**src/rtl/rv_pkg.sv**
```systemverilog
// Shared RV32 register-file types used by the writeback arbiter and its scoreboard.
package rv_pkg;
  localparam int RV_RF_WIDTH   = 5;
  localparam int RV_DATA_WIDTH = 32;

  typedef logic [RV_RF_WIDTH-1:0]   reg_addr_t;
  typedef logic [RV_DATA_WIDTH-1:0] word_t;

  localparam reg_addr_t REG_ZERO = '0;
endpackage

```
**src/rtl/rf_wb_arbiter_if.sv**
```systemverilog
// Bundle of the writeback, M-unit, decode and register-file write-port signals
// around the write-port arbiter; master drives requests, slave is the arbiter.
interface rf_wb_arbiter_if
  import rv_pkg::*;
#(
  parameter int RF_WIDTH   = RV_RF_WIDTH,
  parameter int DATA_WIDTH = RV_DATA_WIDTH
) ();
  logic                  pipe_we;
  logic [RF_WIDTH-1:0]   pipe_rd;
  logic [DATA_WIDTH-1:0] pipe_wdata;
  logic                  wb_stall;

  logic                  md_issue;
  logic [RF_WIDTH-1:0]   md_issue_rd;
  logic                  md_valid;
  logic [RF_WIDTH-1:0]   md_rd;
  logic [DATA_WIDTH-1:0] md_wdata;
  logic                  md_ready;

  logic [RF_WIDTH-1:0]   dec_rs1;
  logic [RF_WIDTH-1:0]   dec_rs2;
  logic [RF_WIDTH-1:0]   dec_rd;
  logic                  dec_stall;

  logic                  rf_we;
  logic [RF_WIDTH-1:0]   rf_addr;
  logic [DATA_WIDTH-1:0] rf_wdata;

  modport master (
    output pipe_we, pipe_rd, pipe_wdata,
    output md_issue, md_issue_rd, md_valid, md_rd, md_wdata,
    output dec_rs1, dec_rs2, dec_rd,
    input  wb_stall, md_ready, dec_stall,
    input  rf_we, rf_addr, rf_wdata
  );

  modport slave (
    input  pipe_we, pipe_rd, pipe_wdata,
    input  md_issue, md_issue_rd, md_valid, md_rd, md_wdata,
    input  dec_rs1, dec_rs2, dec_rd,
    output wb_stall, md_ready, dec_stall,
    output rf_we, rf_addr, rf_wdata
  );
endinterface

```
**src/rtl/rf_scoreboard.sv**
```systemverilog
// Pending-destination scoreboard for in-flight M-unit results; one bit per
// architectural register, x0 never tracked, three read ports ORed into a hazard.
module rf_scoreboard
  import rv_pkg::*;
#(
  parameter int RF_WIDTH = RV_RF_WIDTH
) (
  input  logic                clk,
  input  logic                rst,
  input  logic                set_en,
  input  logic [RF_WIDTH-1:0] set_addr,
  input  logic                clr_en,
  input  logic [RF_WIDTH-1:0] clr_addr,
  input  logic [RF_WIDTH-1:0] rs1,
  input  logic [RF_WIDTH-1:0] rs2,
  input  logic [RF_WIDTH-1:0] rd,
  output logic                hazard
);
  localparam int NREG = 2 ** RF_WIDTH;
  localparam logic [RF_WIDTH-1:0] RZ = RF_WIDTH'(REG_ZERO);

  logic [NREG-1:0] pending;
  logic [NREG-1:0] pending_nxt;

  // Clear first so a same-cycle re-issue to the draining register stays pending.
  always_comb begin
    pending_nxt = pending;
    if (clr_en) pending_nxt[clr_addr] = 1'b0;
    if (set_en && set_addr != RZ) pending_nxt[set_addr] = 1'b1;
    pending_nxt[0] = 1'b0;
  end

  always_ff @(posedge clk) begin
    if (rst) pending <= '0;
    else     pending <= pending_nxt;
  end

  assign hazard = (pending[rs1] && rs1 != RZ) ||
                  (pending[rs2] && rs2 != RZ) ||
                  (pending[rd]  && rd  != RZ);
endmodule

```
**src/rtl/rf_wb_arbiter.sv**
```systemverilog
// Shares the register-file write port between pipeline writeback and a one-entry
// M-unit result buffer, with a starvation limit that briefly stalls writeback.
module rf_wb_arbiter
  import rv_pkg::*;
#(
  parameter int RF_WIDTH     = RV_RF_WIDTH,
  parameter int DATA_WIDTH   = RV_DATA_WIDTH,
  parameter int STARVE_LIMIT = 4
) (
  input logic            clk,
  input logic            rst,
  rf_wb_arbiter_if.slave bus
);
  localparam int SW = $clog2(STARVE_LIMIT + 1);
  localparam logic [SW-1:0]       STARVE_MAX = SW'(STARVE_LIMIT);
  localparam logic [RF_WIDTH-1:0] RZ         = RF_WIDTH'(REG_ZERO);

  logic                  hold_valid;
  logic [RF_WIDTH-1:0]   hold_rd;
  logic [DATA_WIDTH-1:0] hold_data;
  logic [SW-1:0]         starve_cnt;

  logic pipe_wr;
  logic starved;
  logic buf_grant;
  logic md_accept;
  logic hazard;

  assign pipe_wr   = bus.pipe_we && (bus.pipe_rd != RZ);
  assign starved   = (starve_cnt == STARVE_MAX);
  // Gated by rst so a buffered result is dropped rather than written during reset.
  assign buf_grant = !rst && hold_valid && (!pipe_wr || starved);
  assign md_accept = bus.md_valid && !hold_valid;

  assign bus.md_ready  = !hold_valid;
  assign bus.wb_stall  = !rst && hold_valid && starved && pipe_wr;
  assign bus.rf_we     = buf_grant ? (hold_rd != RZ) : pipe_wr;
  assign bus.rf_addr   = buf_grant ? hold_rd   : bus.pipe_rd;
  assign bus.rf_wdata  = buf_grant ? hold_data : bus.pipe_wdata;
  assign bus.dec_stall = !rst && hazard;

  always_ff @(posedge clk) begin
    if (rst) begin
      hold_valid <= 1'b0;
      starve_cnt <= '0;
    end else begin
      if (buf_grant)      hold_valid <= 1'b0;
      else if (md_accept) hold_valid <= 1'b1;

      if (!hold_valid || buf_grant) starve_cnt <= '0;
      else if (!starved)            starve_cnt <= starve_cnt + 1'b1;
    end
  end

  always_ff @(posedge clk) begin
    if (md_accept) begin
      hold_rd   <= bus.md_rd;
      hold_data <= bus.md_wdata;
    end
  end

  rf_scoreboard #(
    .RF_WIDTH (RF_WIDTH)
  ) u_sb (
    .clk      (clk),
    .rst      (rst),
    .set_en   (bus.md_issue),
    .set_addr (bus.md_issue_rd),
    .clr_en   (buf_grant),
    .clr_addr (hold_rd),
    .rs1      (bus.dec_rs1),
    .rs2      (bus.dec_rs2),
    .rd       (bus.dec_rd),
    .hazard   (hazard)
  );
endmodule

```
**src/flat_wrapper.sv**
```systemverilog
// flat-port wrapper written by rule: the top's interface ports become plain ports
module rf_wb_arbiter_flat import rv_pkg::*;
#(
  parameter int RF_WIDTH     = RV_RF_WIDTH,
  parameter int DATA_WIDTH   = RV_DATA_WIDTH,
  parameter int STARVE_LIMIT = 4
)
  (clk, rst, bus_pipe_we, bus_pipe_rd, bus_pipe_wdata, bus_md_issue, bus_md_issue_rd, bus_md_valid, bus_md_rd, bus_md_wdata, bus_dec_rs1, bus_dec_rs2, bus_dec_rd, bus_wb_stall, bus_md_ready, bus_dec_stall, bus_rf_we, bus_rf_addr, bus_rf_wdata);
  rf_wb_arbiter_if #(.RF_WIDTH(RF_WIDTH), .DATA_WIDTH(DATA_WIDTH)) bus_i ();
  input logic clk;
  input logic rst;
  input wire logic [$bits(bus_i.pipe_we)-1:0] bus_pipe_we;
  input wire logic [$bits(bus_i.pipe_rd)-1:0] bus_pipe_rd;
  input wire logic [$bits(bus_i.pipe_wdata)-1:0] bus_pipe_wdata;
  input wire logic [$bits(bus_i.md_issue)-1:0] bus_md_issue;
  input wire logic [$bits(bus_i.md_issue_rd)-1:0] bus_md_issue_rd;
  input wire logic [$bits(bus_i.md_valid)-1:0] bus_md_valid;
  input wire logic [$bits(bus_i.md_rd)-1:0] bus_md_rd;
  input wire logic [$bits(bus_i.md_wdata)-1:0] bus_md_wdata;
  input wire logic [$bits(bus_i.dec_rs1)-1:0] bus_dec_rs1;
  input wire logic [$bits(bus_i.dec_rs2)-1:0] bus_dec_rs2;
  input wire logic [$bits(bus_i.dec_rd)-1:0] bus_dec_rd;
  output wire logic [$bits(bus_i.wb_stall)-1:0] bus_wb_stall;
  output wire logic [$bits(bus_i.md_ready)-1:0] bus_md_ready;
  output wire logic [$bits(bus_i.dec_stall)-1:0] bus_dec_stall;
  output wire logic [$bits(bus_i.rf_we)-1:0] bus_rf_we;
  output wire logic [$bits(bus_i.rf_addr)-1:0] bus_rf_addr;
  output wire logic [$bits(bus_i.rf_wdata)-1:0] bus_rf_wdata;
  assign bus_i.pipe_we = bus_pipe_we;
  assign bus_i.pipe_rd = bus_pipe_rd;
  assign bus_i.pipe_wdata = bus_pipe_wdata;
  assign bus_i.md_issue = bus_md_issue;
  assign bus_i.md_issue_rd = bus_md_issue_rd;
  assign bus_i.md_valid = bus_md_valid;
  assign bus_i.md_rd = bus_md_rd;
  assign bus_i.md_wdata = bus_md_wdata;
  assign bus_i.dec_rs1 = bus_dec_rs1;
  assign bus_i.dec_rs2 = bus_dec_rs2;
  assign bus_i.dec_rd = bus_dec_rd;
  assign bus_wb_stall = bus_i.wb_stall;
  assign bus_md_ready = bus_i.md_ready;
  assign bus_dec_stall = bus_i.dec_stall;
  assign bus_rf_we = bus_i.rf_we;
  assign bus_rf_addr = bus_i.rf_addr;
  assign bus_rf_wdata = bus_i.rf_wdata;
  rf_wb_arbiter #(.RF_WIDTH(RF_WIDTH), .DATA_WIDTH(DATA_WIDTH), .STARVE_LIMIT(STARVE_LIMIT)) u_core (.clk(clk), .rst(rst), .bus(bus_i));
endmodule
```
**config.mk**
```make
export PLATFORM = ihp-sg13g2
export DESIGN_NAME = rf_wb_arbiter_flat
export DESIGN_NICKNAME = d
export VERILOG_FILES = /design/src/rtl/rv_pkg.sv /design/src/rtl/rf_wb_arbiter_if.sv /design/src/rtl/rf_scoreboard.sv /design/src/rtl/rf_wb_arbiter.sv /design/src/flat_wrapper.sv
export SDC_FILE = /design/constraint.sdc
export NUM_CORES = 1
export LEC_CHECK = 0
export BUFFER_PORTS_ARGS = -buffer_cell sg13g2_buf_2
export CAP_MARGIN = 40
export CORE_MARGIN = 25
export CORE_UTILIZATION = 58
export DETAILED_ROUTE_END_ITERATION = 7
export MAX_ROUTING_LAYER = Metal4
export PLACE_DENSITY = 0.9
export SYNTH_ARGS = -nofsm -noshare
export SYNTH_HDL_FRONTEND = slang
export SYNTH_HIERARCHICAL = 1
export SYNTH_SLANG_ARGS = --single-unit
export TNS_END_PERCENT = 20
```
**constraint.sdc**
```tcl
create_clock -name clk -period 4.55 [get_ports clk]
set_clock_uncertainty 0.1 [all_clocks]
set_input_delay 0.91 -clock clk [delete_from_list [all_inputs] [get_ports clk]]
set_output_delay 0.91 -clock clk [all_outputs]
set_load 0.03 [all_outputs]
```
==> summary.md, run 1 <==
| Metric | Value |
|---|---|
| Status | complete, but fails checks |
| Failing checks | fanout limit |
| WL Metal2 | 10.1 mm |
| GPL Wtd Cong | 0.773 |
| Non-filler cells, final | 669 |
| LEAKAGE | 312 nW |
| IO Pins | 140 |
| Post-CTS Setup Inserts | 0 |
| Global Route Usage Sum | 13.1% |
| Dpl cells | 644 |
| Reg2reg path depth | 8 |
| Compound-cell area share of the yosys netlist | 10.6% |
| Power density over cell area | 158 nW/um^2 |
| Synth warn | 5 |
| # nets final | 762 |
| Syn_area_per_cell | 18.8 sq um |
| Hold Path Stages | 1 |
| Drt total wl | 20.0 mm |
| Total power | 1.60 mW |
| Final Hold Vio Count | 0 |
| Largest net degree at the start of global routing | 17 |
| Hold_buf cts | 0 |
| Pre-Repair DR Iteration Count | 5 |
| Vias post-DR | 4083 |
| Rows | 31 |
| GRT overflow | 0 |
| TritonCTS buffer count | 17 |
| Number of fill cells in the layout | 573 |
| Placed cell areas | 9660 sq um |
| Final Max Slew Viols | 0 |
| Wire length per cell | 29.9 microns |
| Slew Limit Headroom | 82.2% |
| Core ar. | 13900 sq um |
| Worst slew pin tran | 447 ps |
| Synth Cell Area | 8220 sq um |
| Max-fanout violation count | 1 |
| Number of port buffers | 139 |
| Synth Flop Type | dfrbpq_1 |
| Area Overhead vs Synth | 22.9% |
| Footprint of the multi-input gates | 4090 sq um |
| Fmax | 0.288 GHz |
| Critical Path RT | 3540 ps |
| H-tree levels | 4 |
| Mux cell area share after synthesis | 25.2% |
| Synthesized flop and latch total | 72 |
| CP delay by family, top | buffers and inverters |
| Final setup violation count | 0 |
| Chip height | 169 microns |
| ANT cells | 0 |
| Post-route minimum period | 3470 ps |
| Initial Util | 59.1% |
| Slowest cell on crit path | nand2b_2 |
| Pre-CTS WS | 1190 ps |
| Max Buffers Root-to-Sink | 2 |
| DRC | 0 |
| DIE AREA | 28600 sq um |
| Initial DRC Count | 324 |
| Setup TNS | 0 ps |
| Clk pin slew, worst setup/hold paths | 30 ps |
| Cts repair resizes | 0 |
| Max rail drop VDD | 0.00343 V |
| Sequential element share of the synthesized area | 42.9% |
| Metal3 wire length | 9.08 mm |
| Maxcap violations | 0 |
| Design area | 10100 sq um |
| Sequential cell area | 3530 sq um |
| PnR worst setup slack | 1080 ps |
| Tap cells | 0 |
| Simple-gate share of the synthesized area | 13.9% |
| Main combinational cell family by area after synthesis | multiplexers |
| Clk Tree Root Cell | buf_4 |
| Post-route ant nets | 0 |
| First-pass GRT wire length | 30.0 mm |
| Top cell type's share of synthesized area | 42.9% |
| Share of cells above drive strength 1 | 24.8% |
| Vias/cell | 6.10 |
| Mapped Cells | 436 |
| Die X | 169 microns |
| Max incr delay on CP | 250 ps |
| Leading area contributor after synthesis | dfrbpq_1 |
| Largest cells by area after synthesis | dfrbpq_1 (43%), mux2_1 (17%), mux4_1 (7.0%) |
| Tcrit/Tclk final | 76.3% |
| Initial antenna violation count | 0 |
| DP HPWL | 16.1 mm |
| Hold WS | 217 ps |
| TritonCTS clock tree | built |
| XOR/XNOR Fraction of Synth Area | 0.177% |
| WP data arrival | 2460 ps |
| Critical path fanouts, max | 8 |
| RSZ-0062 raised after global routing | false |
| Worst skew pair latency | 330 ps |
| Startpoint types | input port |
| Worst Path Buf+Inv | 5 |
| Crit. path cell count | 9 |
| Clock sink total | 72 |
| HP Class | reg -> reg |
| Worst Setup End Kind | primary output |
| Metal4 wire len | 838 microns |
| Critical path class | in -> out |
| Count of cell types in the netlist | 31 |
| Critical path cell sequence | buf_2, nor4_2, a221oi_1, nand2b_2, inv_8, buf_1, buf_1, mux2_1, buf_2 |
| Core Util, Final | 72.7% |
| Vias in the first global route | 4122 |
cell families after synthesis:
kind of cell,after synthesis
XOR/XNOR,1
AO/OA/AOI/OAI,92
buffers and inverters,39
AND/OR/NAND/NOR,133
flip-flops,72
other,2
multiplexers,97
worst reg2reg max path: cells and delay by family, from the launching register on:
family / cells / stage delay, ps
AOI/OAI and AO/OA: 3 / 470
buffers and inverters: 2 / 260
DFF: 1 / 210
and+or+nand+nor: 3 / 810
power by group:
part,switching [mW],internal (mW)
logic,0.112,0.109
clock network,0.170,0.270
registers,0.0240,0.910
total,0.306,1.29
layer usage:
metal | GRT usage [%] | share of wire [%]
Metal3 | 14.8 | 45
Metal5 | - | 0
Metal2 | 23.9 | 51
Metal4 | 0.190 | 4.2
synth_stat cells, types with 9 or more instances:
cell type   n
mux2_1     77
dfrbpq_1   72
nand2_1    51
o21ai_1    48
a21oi_1    34
nor2_1     20
nor2b_1    17
inv_1      15
mux4_1     15
buf_1      11
nand2b_1   11
nor3_1      9
registers in the layout (all words and copies together), names as in the netlist:
name and count:
u_core/u_sb/pending 31, u_core/hold_valid 1, u_core/hold_data 32, u_core/hold_rd 5, u_core/starve_cnt 3
final timing paths:
| path | from | endpoint | slack [ps] |
|---|---|---|---|
| setup / recovery | bus_pipe_rd[2] | bus_rf_wdata[17] | 1080 |
| hold / removal | u_core/hold_data[14] | u_core/hold_data[14] | 220 |
| setup reg to reg | u_core/starve_cnt[0] | u_core/u_sb/pending[22] | 2570 |
| hold reg to reg | u_core/hold_data[14] | u_core/hold_data[14] | 220 |
cell usage in the layout, fill, tap and decap left out:
| cell | instances |
|---|---|
| buf_2 | 139 |
| mux2_1 | 77 |
| dfrbpq_1 | 72 |
| tiehi | 72 |
| nand2_1 | 51 |
| o21ai_1 | 48 |
| a21oi_1 | 34 |
| inv_1 | 23 |
| buf_1 | 22 |
| nor2_1 | 20 |
| nor2b_1 | 17 |
| buf_8 | 16 |
| mux4_1 | 15 |
| nand2b_1 | 11 |
| nor3_1 | 9 |
| a22oi_1 | 6 |
| nand3_1 | 5 |
| nand3b_1 | 5 |
| mux2_2 | 5 |
| nor4_1 | 5 |
| a221oi_1 | 4 |
| nor2_2 | 2 |
| nand4_1 | 2 |
| and2_1 | 2 |
| buf_4 | 1 |
| nor4_2 | 1 |
| nand2b_2 | 1 |
| inv_8 | 1 |
| xor2_1 | 1 |
| and3_1 | 1 |
| and4_1 | 1 |
area by class of cell:
class / count / area share [%]
multi-input combinational: 323 / 40.5
clock inverter: 8 / 0.431
inverter: 16 / 0.988
tie: 72 / 5.18
timing repair buffer: 161 / 14.1
clock buffer: 17 / 3.88
sequential: 72 / 34.9
Note: power is estimated with default switching activity, not from simulation.
==> inputs of run 2 (changes only) <==
ABC_AREA = 1   (was default)
CORE_UTILIZATION = 55   (was 58)
PLACE_DENSITY = 0.85   (was 0.9)
clock period = 3.3 ns   (was 4.55 ns; I/O delays follow)
==> run 2 against run 1 <==
The flow still finishes with violations (fanout limit). Register-to-register slack lost 1200 ps. Combinational power grew 38%. Utilization is 2.5 points lower. Via count is 26% higher. Routed wire length up 12%. Count of clock-buffer cells in the layout unchanged. Non-clock buffer count is 16 higher. Clock power rose by 37%. Power rose by 36%. Die area up 7.2%. Sequential power increased by 35%. Critical endpoint is now bus_dec_stall.
==> summary.md, run 2 <==
| Metric | Value |
|---|---|
| Status | complete, but fails checks (unchanged) |
| Failing checks | fanout limit (unchanged) |
| Critical Path RT | 2540 ps (was 3540 ps) |
| IO Pins | 140 (unchanged) |
| Synth warn | 5 (unchanged) |
| Footprint of the multi-input gates | 4060 sq um (was 4090 sq um) |
| Sequential cell area | 3530 sq um (unchanged) |
| H-tree levels | 4 (unchanged) |
| Post-CTS Setup Inserts | 0 (unchanged) |
| Tap cells | 0 (unchanged) |
| Clk pin slew, worst setup/hold paths | 30 ps (about the same) |
| Core Util, Final | 70.2% (was 72.7%) |
| Wire length per cell | 24.7 microns (was 29.9 microns) |
| Rows | 32 (was 31) |
| Synthesized flop and latch total | 72 (unchanged) |
| Share of cells above drive strength 1 | 19.1% (was 24.8%) |
| Worst skew pair latency | 330 ps (about the same) |
| Chip height | 175 microns (was 169 microns) |
| Initial antenna violation count | 0 (unchanged) |
| TritonCTS buffer count | 17 (unchanged) |
| HP Class | reg -> reg (unchanged) |
| Critical path class | in -> out (unchanged) |
| Initial DRC Count | 361 (was 324) |
| CP delay by family, top | buffers and inverters (unchanged) |
| Number of fill cells in the layout | 779 (was 573) |
| Post-route ant nets | 0 (unchanged) |
| Commonest cells post-synth | nand2_1 (141), a21oi_1 (79), inv_1 (78) (was mux2_1 (77), dfrbpq_1 (72), nand2_1 (51)) |
| Clk Tree Root Cell | buf_4 (unchanged) |
| Drt total wl | 22.4 mm (was 20.0 mm) |
| Commonest non-fill, non-tap cell in the layout | nand2_1 (was buf_2) |
| Slowest cell on crit path | buf_1 (was nand2b_2) |
| Top flop regs | u_core/hold_data: 32 flops, u_core/u_sb/pending: 31 flops, u_core/hold_rd: 5 flops (unchanged) |
| Vias in the first global route | 5030 (was 4122) |
| Mapped Cells | 665 (was 436) |
| Most common cell in the synthesized netlist | nand2_1 (was mux2_1) |
| # nets final | 1000 (was 762) |
| Leading area contributor after synthesis | dfrbpq_1 (unchanged) |
| LEAKAGE | 332 nW (was 312 nW) |
| Cts repair resizes | 0 (unchanged) |
| ANT cells | 0 (unchanged) |
| Vias/cell | 5.69 (was 6.10) |
| DP HPWL | 18.5 mm (was 16.1 mm) |
| Worst Path Buf+Inv | 4 (was 5) |
| Startpoint types | input port (unchanged) |
| Sequential element share of the synthesized area | 41.0% (was 42.9%) |
| Area Overhead vs Synth | 22.8% (was 22.9%) |
| Hold_buf cts | 0 (unchanged) |
| Max rail drop VDD | 0.00386 V (was 0.00343 V) |
| Worst slew pin tran | 432 ps (was 447 ps) |
| Total power | 2.17 mW (was 1.60 mW) |
| Synth Cell Area | 8590 sq um (was 8220 sq um) |
| Most flops, register | u_core/hold_data (unchanged) |
| TritonCTS clock tree | built (unchanged) |
| Synth Flop Type | dfrbpq_1 (unchanged) |
| Worst Setup End Kind | primary output (unchanged) |
| RSZ-0062 raised after global routing | false (unchanged) |
| Commonest cells after routing, fill and taps aside | nand2_1 (141), buf_2 (139), inv_1 (86) (was buf_2 (139), mux2_1 (77), dfrbpq_1 (72), tiehi (72), nand2_1 (51)) |
| Vias post-DR | 5160 (was 4083) |
| Initial Util | 57.1% (was 59.1%) |
| Final Hold Vio Count | 0 (unchanged) |
| Max Buffers Root-to-Sink | 2 (unchanged) |
| Tcrit/Tclk final | 79.4% |
| Max reg flops | 32 (unchanged) |
| Number of port buffers | 139 (unchanged) |
| Slew Limit Headroom | 82.8% (was 82.2%) |
| WP data arrival | 1860 ps (was 2460 ps) |
| Power density over cell area | 206 nW/um^2 (was 158 nW/um^2) |
| DIE AREA | 30600 sq um (was 28600 sq um) |
| Setup TNS | 0 ps (unchanged) |
| First-pass GRT wire length | 33.7 mm (was 30.0 mm) |
| Core ar. | 15000 sq um (was 13900 sq um) |
| Global Route Usage Sum | 13.4% (was 13.1%) |
| Post-route minimum period | 2620 ps |
| Largest net degree at the start of global routing | 17 (unchanged) |
| Count of cell types in the netlist | 30 (was 31) |
| Syn_area_per_cell | 12.9 sq um (was 18.8 sq um) |
| Pre-Repair DR Iteration Count | 4 (was 5) |
| Critical path fanouts, max | 8 (unchanged) |
| Critical path cell sequence | buf_2, buf_1, buf_1, nand2_1, nand3_1, nand3_1, nand2_1, nand2_1, nand3_1, nand2_1, nand3_1, nor2b_1, buf_2 (was buf_2, nor4_2, a221oi_1, nand2b_2, inv_8, buf_1, buf_1, mux2_1, buf_2) |
| Max-fanout violation count | 1 (unchanged) |
| Final setup violation count | 0 (unchanged) |
| DRC | 0 (unchanged) |
| Top cell type's share of synthesized area | 41.0% (was 42.9%) |
| Max incr delay on CP | 200 ps (was 250 ps) |
| Maxcap violations | 0 (unchanged) |
| Fmax | 0.381 GHz |
| Die X | 175 microns (was 169 microns) |
| Clock sink total | 72 (unchanged) |
| GRT overflow | 0 (unchanged) |
| Final Max Slew Viols | 0 (unchanged) |
| GPL Wtd Cong | 0.793 (was 0.773) |
| Largest cells by area after synthesis | dfrbpq_1 (41%), nand2_1 (12%), a21oi_1 (8.3%) (was dfrbpq_1 (43%), mux2_1 (17%), mux4_1 (7.0%)) |
-- run 2: stage by stage --
stage | instances | area (sq um) | hold slack, ps | setup slack (ps)
finish | 907 | 10600 | 195 | 679
global route | 907 | 10600 | 216 | 565
CTS | 907 | 10600 | 196 | 692
detailed placement | 882 | 10100 | 186 | 694
global placement | 882 | 10100 | 174 | 735
floorplan | 735 | 9100 | 162 | 1120
-- run 2: path summary, 6_finish.rpt --
| path | startpoint | to | slack, ps | depth (start not counted) |
|---|---|---|---|---|
| setup / recovery | bus_dec_rs2[2] | bus_dec_stall | 680 | 13 |
| hold / removal | u_core/hold_data[10] | u_core/hold_data[10] | 200 | 2 |
| setup reg to reg | u_core/starve_cnt[0] | u_core/u_sb/pending[5] | 1410 | 11 |
| hold reg to reg | u_core/hold_data[10] | u_core/hold_data[10] | 200 | 2 |
-- run 2: cell type report --
| class | instances | share of cell area [%] |
|---|---|---|
| clock buffers | 17 | 3.71 |
| flip-flops and latches | 72 | 33.4 |
| repair buffers | 177 | 14.6 |
| inverters | 82 | 4.50 |
| clock inverters | 8 | 0.413 |
| multi-input cells | 479 | 38.4 |
| tie cells | 72 | 4.95 |
-- run 2: worst register-to-register path, stage delays in order (launching register included) --
cell and delay (ps):
dfrbpq_1 200, nor2_2 80, nand2_1 110, nand3_1 110, nand2_2 150, buf_1 170
inv_1 110, inv_1 60, nor3_1 240, inv_1 200, o21ai_1 130, a21oi_1 90
-- run 2: cells by family (layout without fill, tap and decap cells) --
logic type      count (synthesis)  count (layout)  synth area share [%]
mux                             1               1                 0.211
xor+xnor                        1               1                 0.169
flops                          72              72                  41.0
simple gates                  323             323                  30.4
compound gates                154             154                  16.4
buf+inv                       112             284                  11.6
other cells                     2              72                 0.169
-- run 2: power by group --
| part | switching (mW) | total (mW) | internal [mW] |
|---|---|---|---|
| Sequential | 0.0196 | 1.26 | 1.24 |
| Combinational | 0.198 | 0.306 | 0.108 |
| Clock | 0.231 | 0.603 | 0.372 |
-- run 2: layer usage --
metal	up-vias	routed length [microns]	global-route usage [%]
Metal1	2629	-	-
Metal2	2283	10500	23.4
Metal4	0	1930	1.17
Metal3	248	9980	15.1
Metal5	-	0	-
==> inputs of run 3 (changes only) <==
ABC_AREA = 0   (was 1)
CORE_UTILIZATION = 54   (was 55)
PLACE_DENSITY = 0.84   (was 0.85)
clock period = 2.7 ns   (was 3.3 ns; I/O delays follow)
==> run 3 against run 2 <==
The run still ends with fanout limit unresolved. Sequential cell count stayed put. Routed wire length down 15%. Count of clock-buffer cells in the layout did not move. Largest cell class unchanged. Final cell count is 26% lower. Critical path type unchanged. Die area shrank 1.9%. Clock power increased by 23%. First-iteration DRC count is 19% lower. Utilization shrank 2.2 points. Final area shrank 4.2%. Via count down 23%.
==> summary.md, run 3 (synthesis gave the netlist of run 1 again) <==
| Metric | Value |
|---|---|
| Wire length per cell | 28.4 microns (was 24.7 microns) |
| Metal3 wire length | 8.65 mm (was 9.98 mm) |
| Tcrit/Tclk final | 89.7% |
| First-pass GRT wire length | 28.9 mm (was 33.7 mm) |
| Max-fanout violation count | 1 (unchanged) |
| Placed cell areas | 9670 sq um (was 10100 sq um) |
| DIE AREA | 30000 sq um (was 30600 sq um) |
| FF-to-FF setup slack | 900 ps (was 1410 ps) |
| Max rail drop VDD | 0.00577 V (was 0.00386 V) |
| Reg2reg path depth | 8 (was 11) |
| Most flops, register | u_core/hold_data (unchanged) |
| Reg2reg start | u_core/starve_cnt[0] (unchanged) |
| TritonCTS clock tree | built (unchanged) |
| Capturing point of the worst reg2reg path | u_core/u_sb/pending[3] (was u_core/u_sb/pending[5]) |
| IO Pins | 140 (unchanged) |
| Post-route ant nets | 0 (unchanged) |
| Tap cells | 0 (unchanged) |
| Sw frac | 19.0% (was 20.7%) |
| Worst Setup End Kind | primary output (unchanged) |
| Commonest non-fill, non-tap cell in the layout | buf_2 (was nand2_1) |
| Sw Pwr | 509 uW (was 449 uW) |
| Worst Hold Path EP | u_core/hold_data[13] (was u_core/hold_data[10]) |
| Initial antenna violation count | 0 (unchanged) |
| Post-route minimum period | 2420 ps |
| Hold Path Origin | u_core/hold_data[13] (was u_core/hold_data[10]) |
| Final Hold Vio Count | 0 (unchanged) |
| RSZ-0062 raised after global routing | false (unchanged) |
| Fmax | 0.413 GHz |
| GRT overflow | 0 (unchanged) |
| ANT cells | 0 (unchanged) |
| Rows | 32 (unchanged) |
| Comb power frac | 13.6% (was 14.1%) |
| Clk Tree Root Cell | buf_4 (unchanged) |
| Slew Limit Headroom | 83.0% (was 82.8%) |
| Clock power frac | 27.8% (about the same) |
| Largest net degree at the start of global routing | 17 (unchanged) |
| Power density over cell area | 265 nW/um^2 (was 206 nW/um^2) |
| DRC | 0 (unchanged) |
| Pre-Repair DR Iteration Count | 4 (unchanged) |
| Maxcap violations | 0 (unchanged) |
| GPL Wtd Cong | 0.752 (was 0.793) |
| Total power | 2.68 mW (was 2.17 mW) |
| Hold Path Stages | 1 (was 2) |
| Non-filler cells, final | 670 (was 907) |
| DP HPWL | 16.1 mm (was 18.5 mm) |
| Failing checks | fanout limit (unchanged) |
| Pre-CTS WS | 283 ps (was 694 ps) |
| Number of port buffers | 139 (unchanged) |
| Initial Util | 55.3% (was 57.1%) |
| Setup TNS | 0 ps (unchanged) |
| Chip height | 173 microns (was 175 microns) |
| Core ar. | 14900 sq um (was 15000 sq um) |
| Worst slew pin tran | 426 ps (was 432 ps) |
| Vias in the first global route | 4122 (was 5030) |
| Die X | 173 microns (was 175 microns) |
| Max Buffers Root-to-Sink | 2 (unchanged) |
| Global Route Usage Sum | 11.8% (was 13.4%) |
| Critical path class | in -> out (unchanged) |
| Commonest cells after routing, fill and taps aside | buf_2 (140), mux2_1 (77), dfrbpq_1 (72), tiehi (72), nand2_1 (51) (was nand2_1 (141), buf_2 (139), inv_1 (86)) |
| Pint | 2.17 mW (was 1.72 mW) |
| Area Overhead vs Synth | 23.0% (was 22.8%) |
| Share of cells above drive strength 1 | 24.9% (was 19.1%) |
| Top flop regs | u_core/hold_data: 32 flops, u_core/u_sb/pending: 31 flops, u_core/hold_rd: 5 flops (unchanged) |
| Vias post-DR | 3950 (was 5160) |
| Max reg flops | 32 (unchanged) |
| Vias/cell | 5.90 (was 5.69) |
| PnR worst setup slack | 277 ps (was 679 ps) |
| HP Class | reg -> reg (unchanged) |
| Cts repair resizes | 0 (unchanged) |
| Final setup violation count | 0 (unchanged) |
| Dpl cells | 645 (was 882) |
| Hold_buf cts | 0 (unchanged) |
| Worst skew pair latency | 330 ps (about the same) |
| Clk pin slew, worst setup/hold paths | 30 ps (about the same) |
| Seq pwr share | 58.6% (was 58.1%) |
| Initial DRC Count | 294 (was 361) |
| H-tree levels | 4 (unchanged) |
| Critical Path RT | 2060 ps (was 2540 ps) |
| # nets final | 763 (was 1000) |
| TritonCTS buffer count | 17 (unchanged) |
| Drt total wl | 19.0 mm (was 22.4 mm) |
| Final Max Slew Viols | 0 (unchanged) |
| Clock sink total | 72 (unchanged) |
| Status | complete, but fails checks (unchanged) |
| Critical path fanouts, max | 8 (unchanged) |
| WL Metal2 | 9.49 mm (was 10.5 mm) |
| Post-CTS Setup Inserts | 0 (unchanged) |
| Crit. Startpoint | bus_pipe_rd[2] (was bus_dec_rs2[2]) |
| Design area | 10100 sq um (was 10600 sq um) |
| Startpoint types | input port (unchanged) |
| Metal4 wire len | 873 microns (was 1.93 mm) |
| LEAKAGE | 364 nW (was 332 nW) |
| WP data arrival | 1780 ps (was 1860 ps) |
## run 3: changes by cell type in the layout (fill, tap and decap cells not counted), sizes merged, moves of 10 or more
cell	previous run	this run
nor2b	7	17
mux2	1	82
mux4	0	15
o21ai	70	48
buf	194	179
inv	90	24
nor2	59	22
a21oi	79	34
nand3	75	5
nand2	150	51
## run 3: per-layer routing
| metal | up-vias | track usage [%] | share of wire (%) |
|---|---|---|---|
| Metal4 | 0 | 0 | 4.6 |
| Metal3 | 136 | 13.5 | 45 |
| Metal5 | - | - | 0 |
| Metal1 | 2020 | - | - |
| Metal2 | 1794 | 21.3 | 50 |
## run 3: how the worst max path moves through the flow
stage               depth (start not counted)               end  slack, ps
floorplan                                   6  bus_rf_wdata[17]        670
global placement                            8   bus_rf_wdata[0]        350
detailed placement                          8  bus_rf_wdata[25]        280
CTS                                         8  bus_rf_wdata[25]        280
global route                                8  bus_rf_wdata[25]        160
finish                                      8  bus_rf_wdata[25]        280
## run 3: stage by stage
stage               hold slack (ps)  utilization, %
floorplan                       198               -
global placement                208            65.1
detailed placement              212            65.1
CTS                             222            68.0
global route                    234            68.0
finish                          218            68.0
## run 3: area by class of cell
class                           count  area, sq um
Clock inverter                      8         43.5
Inverter                           16         99.8
Sequential cell                    72         3530
Timing Repair Buffer              162         1430
Tie cell                           72          523
Clock buffer                       17          392
Fill cell                         699         4760
Multi-Input combinational cell    323         4090
## run 3: power by group through the flow
stage / registers [mW] / clock network, mW / logic [mW]
floorplan: 1.57 / 0 / 0.257
global placement: 1.58 / 0 / 0.350
detailed placement: 1.58 / 0 / 0.361
CTS: 1.57 / 0.754 / 0.362
global route: 1.58 / 0.804 / 0.392
finish: 1.57 / 0.744 / 0.366
## run 3: critical path, stage by stage
cell	delay, ps
buf_2	80
nor4_2	170
a221oi_1	150
nand2b_2	230
inv_8	60
buf_1	200
mux2_1	220
buf_2	130
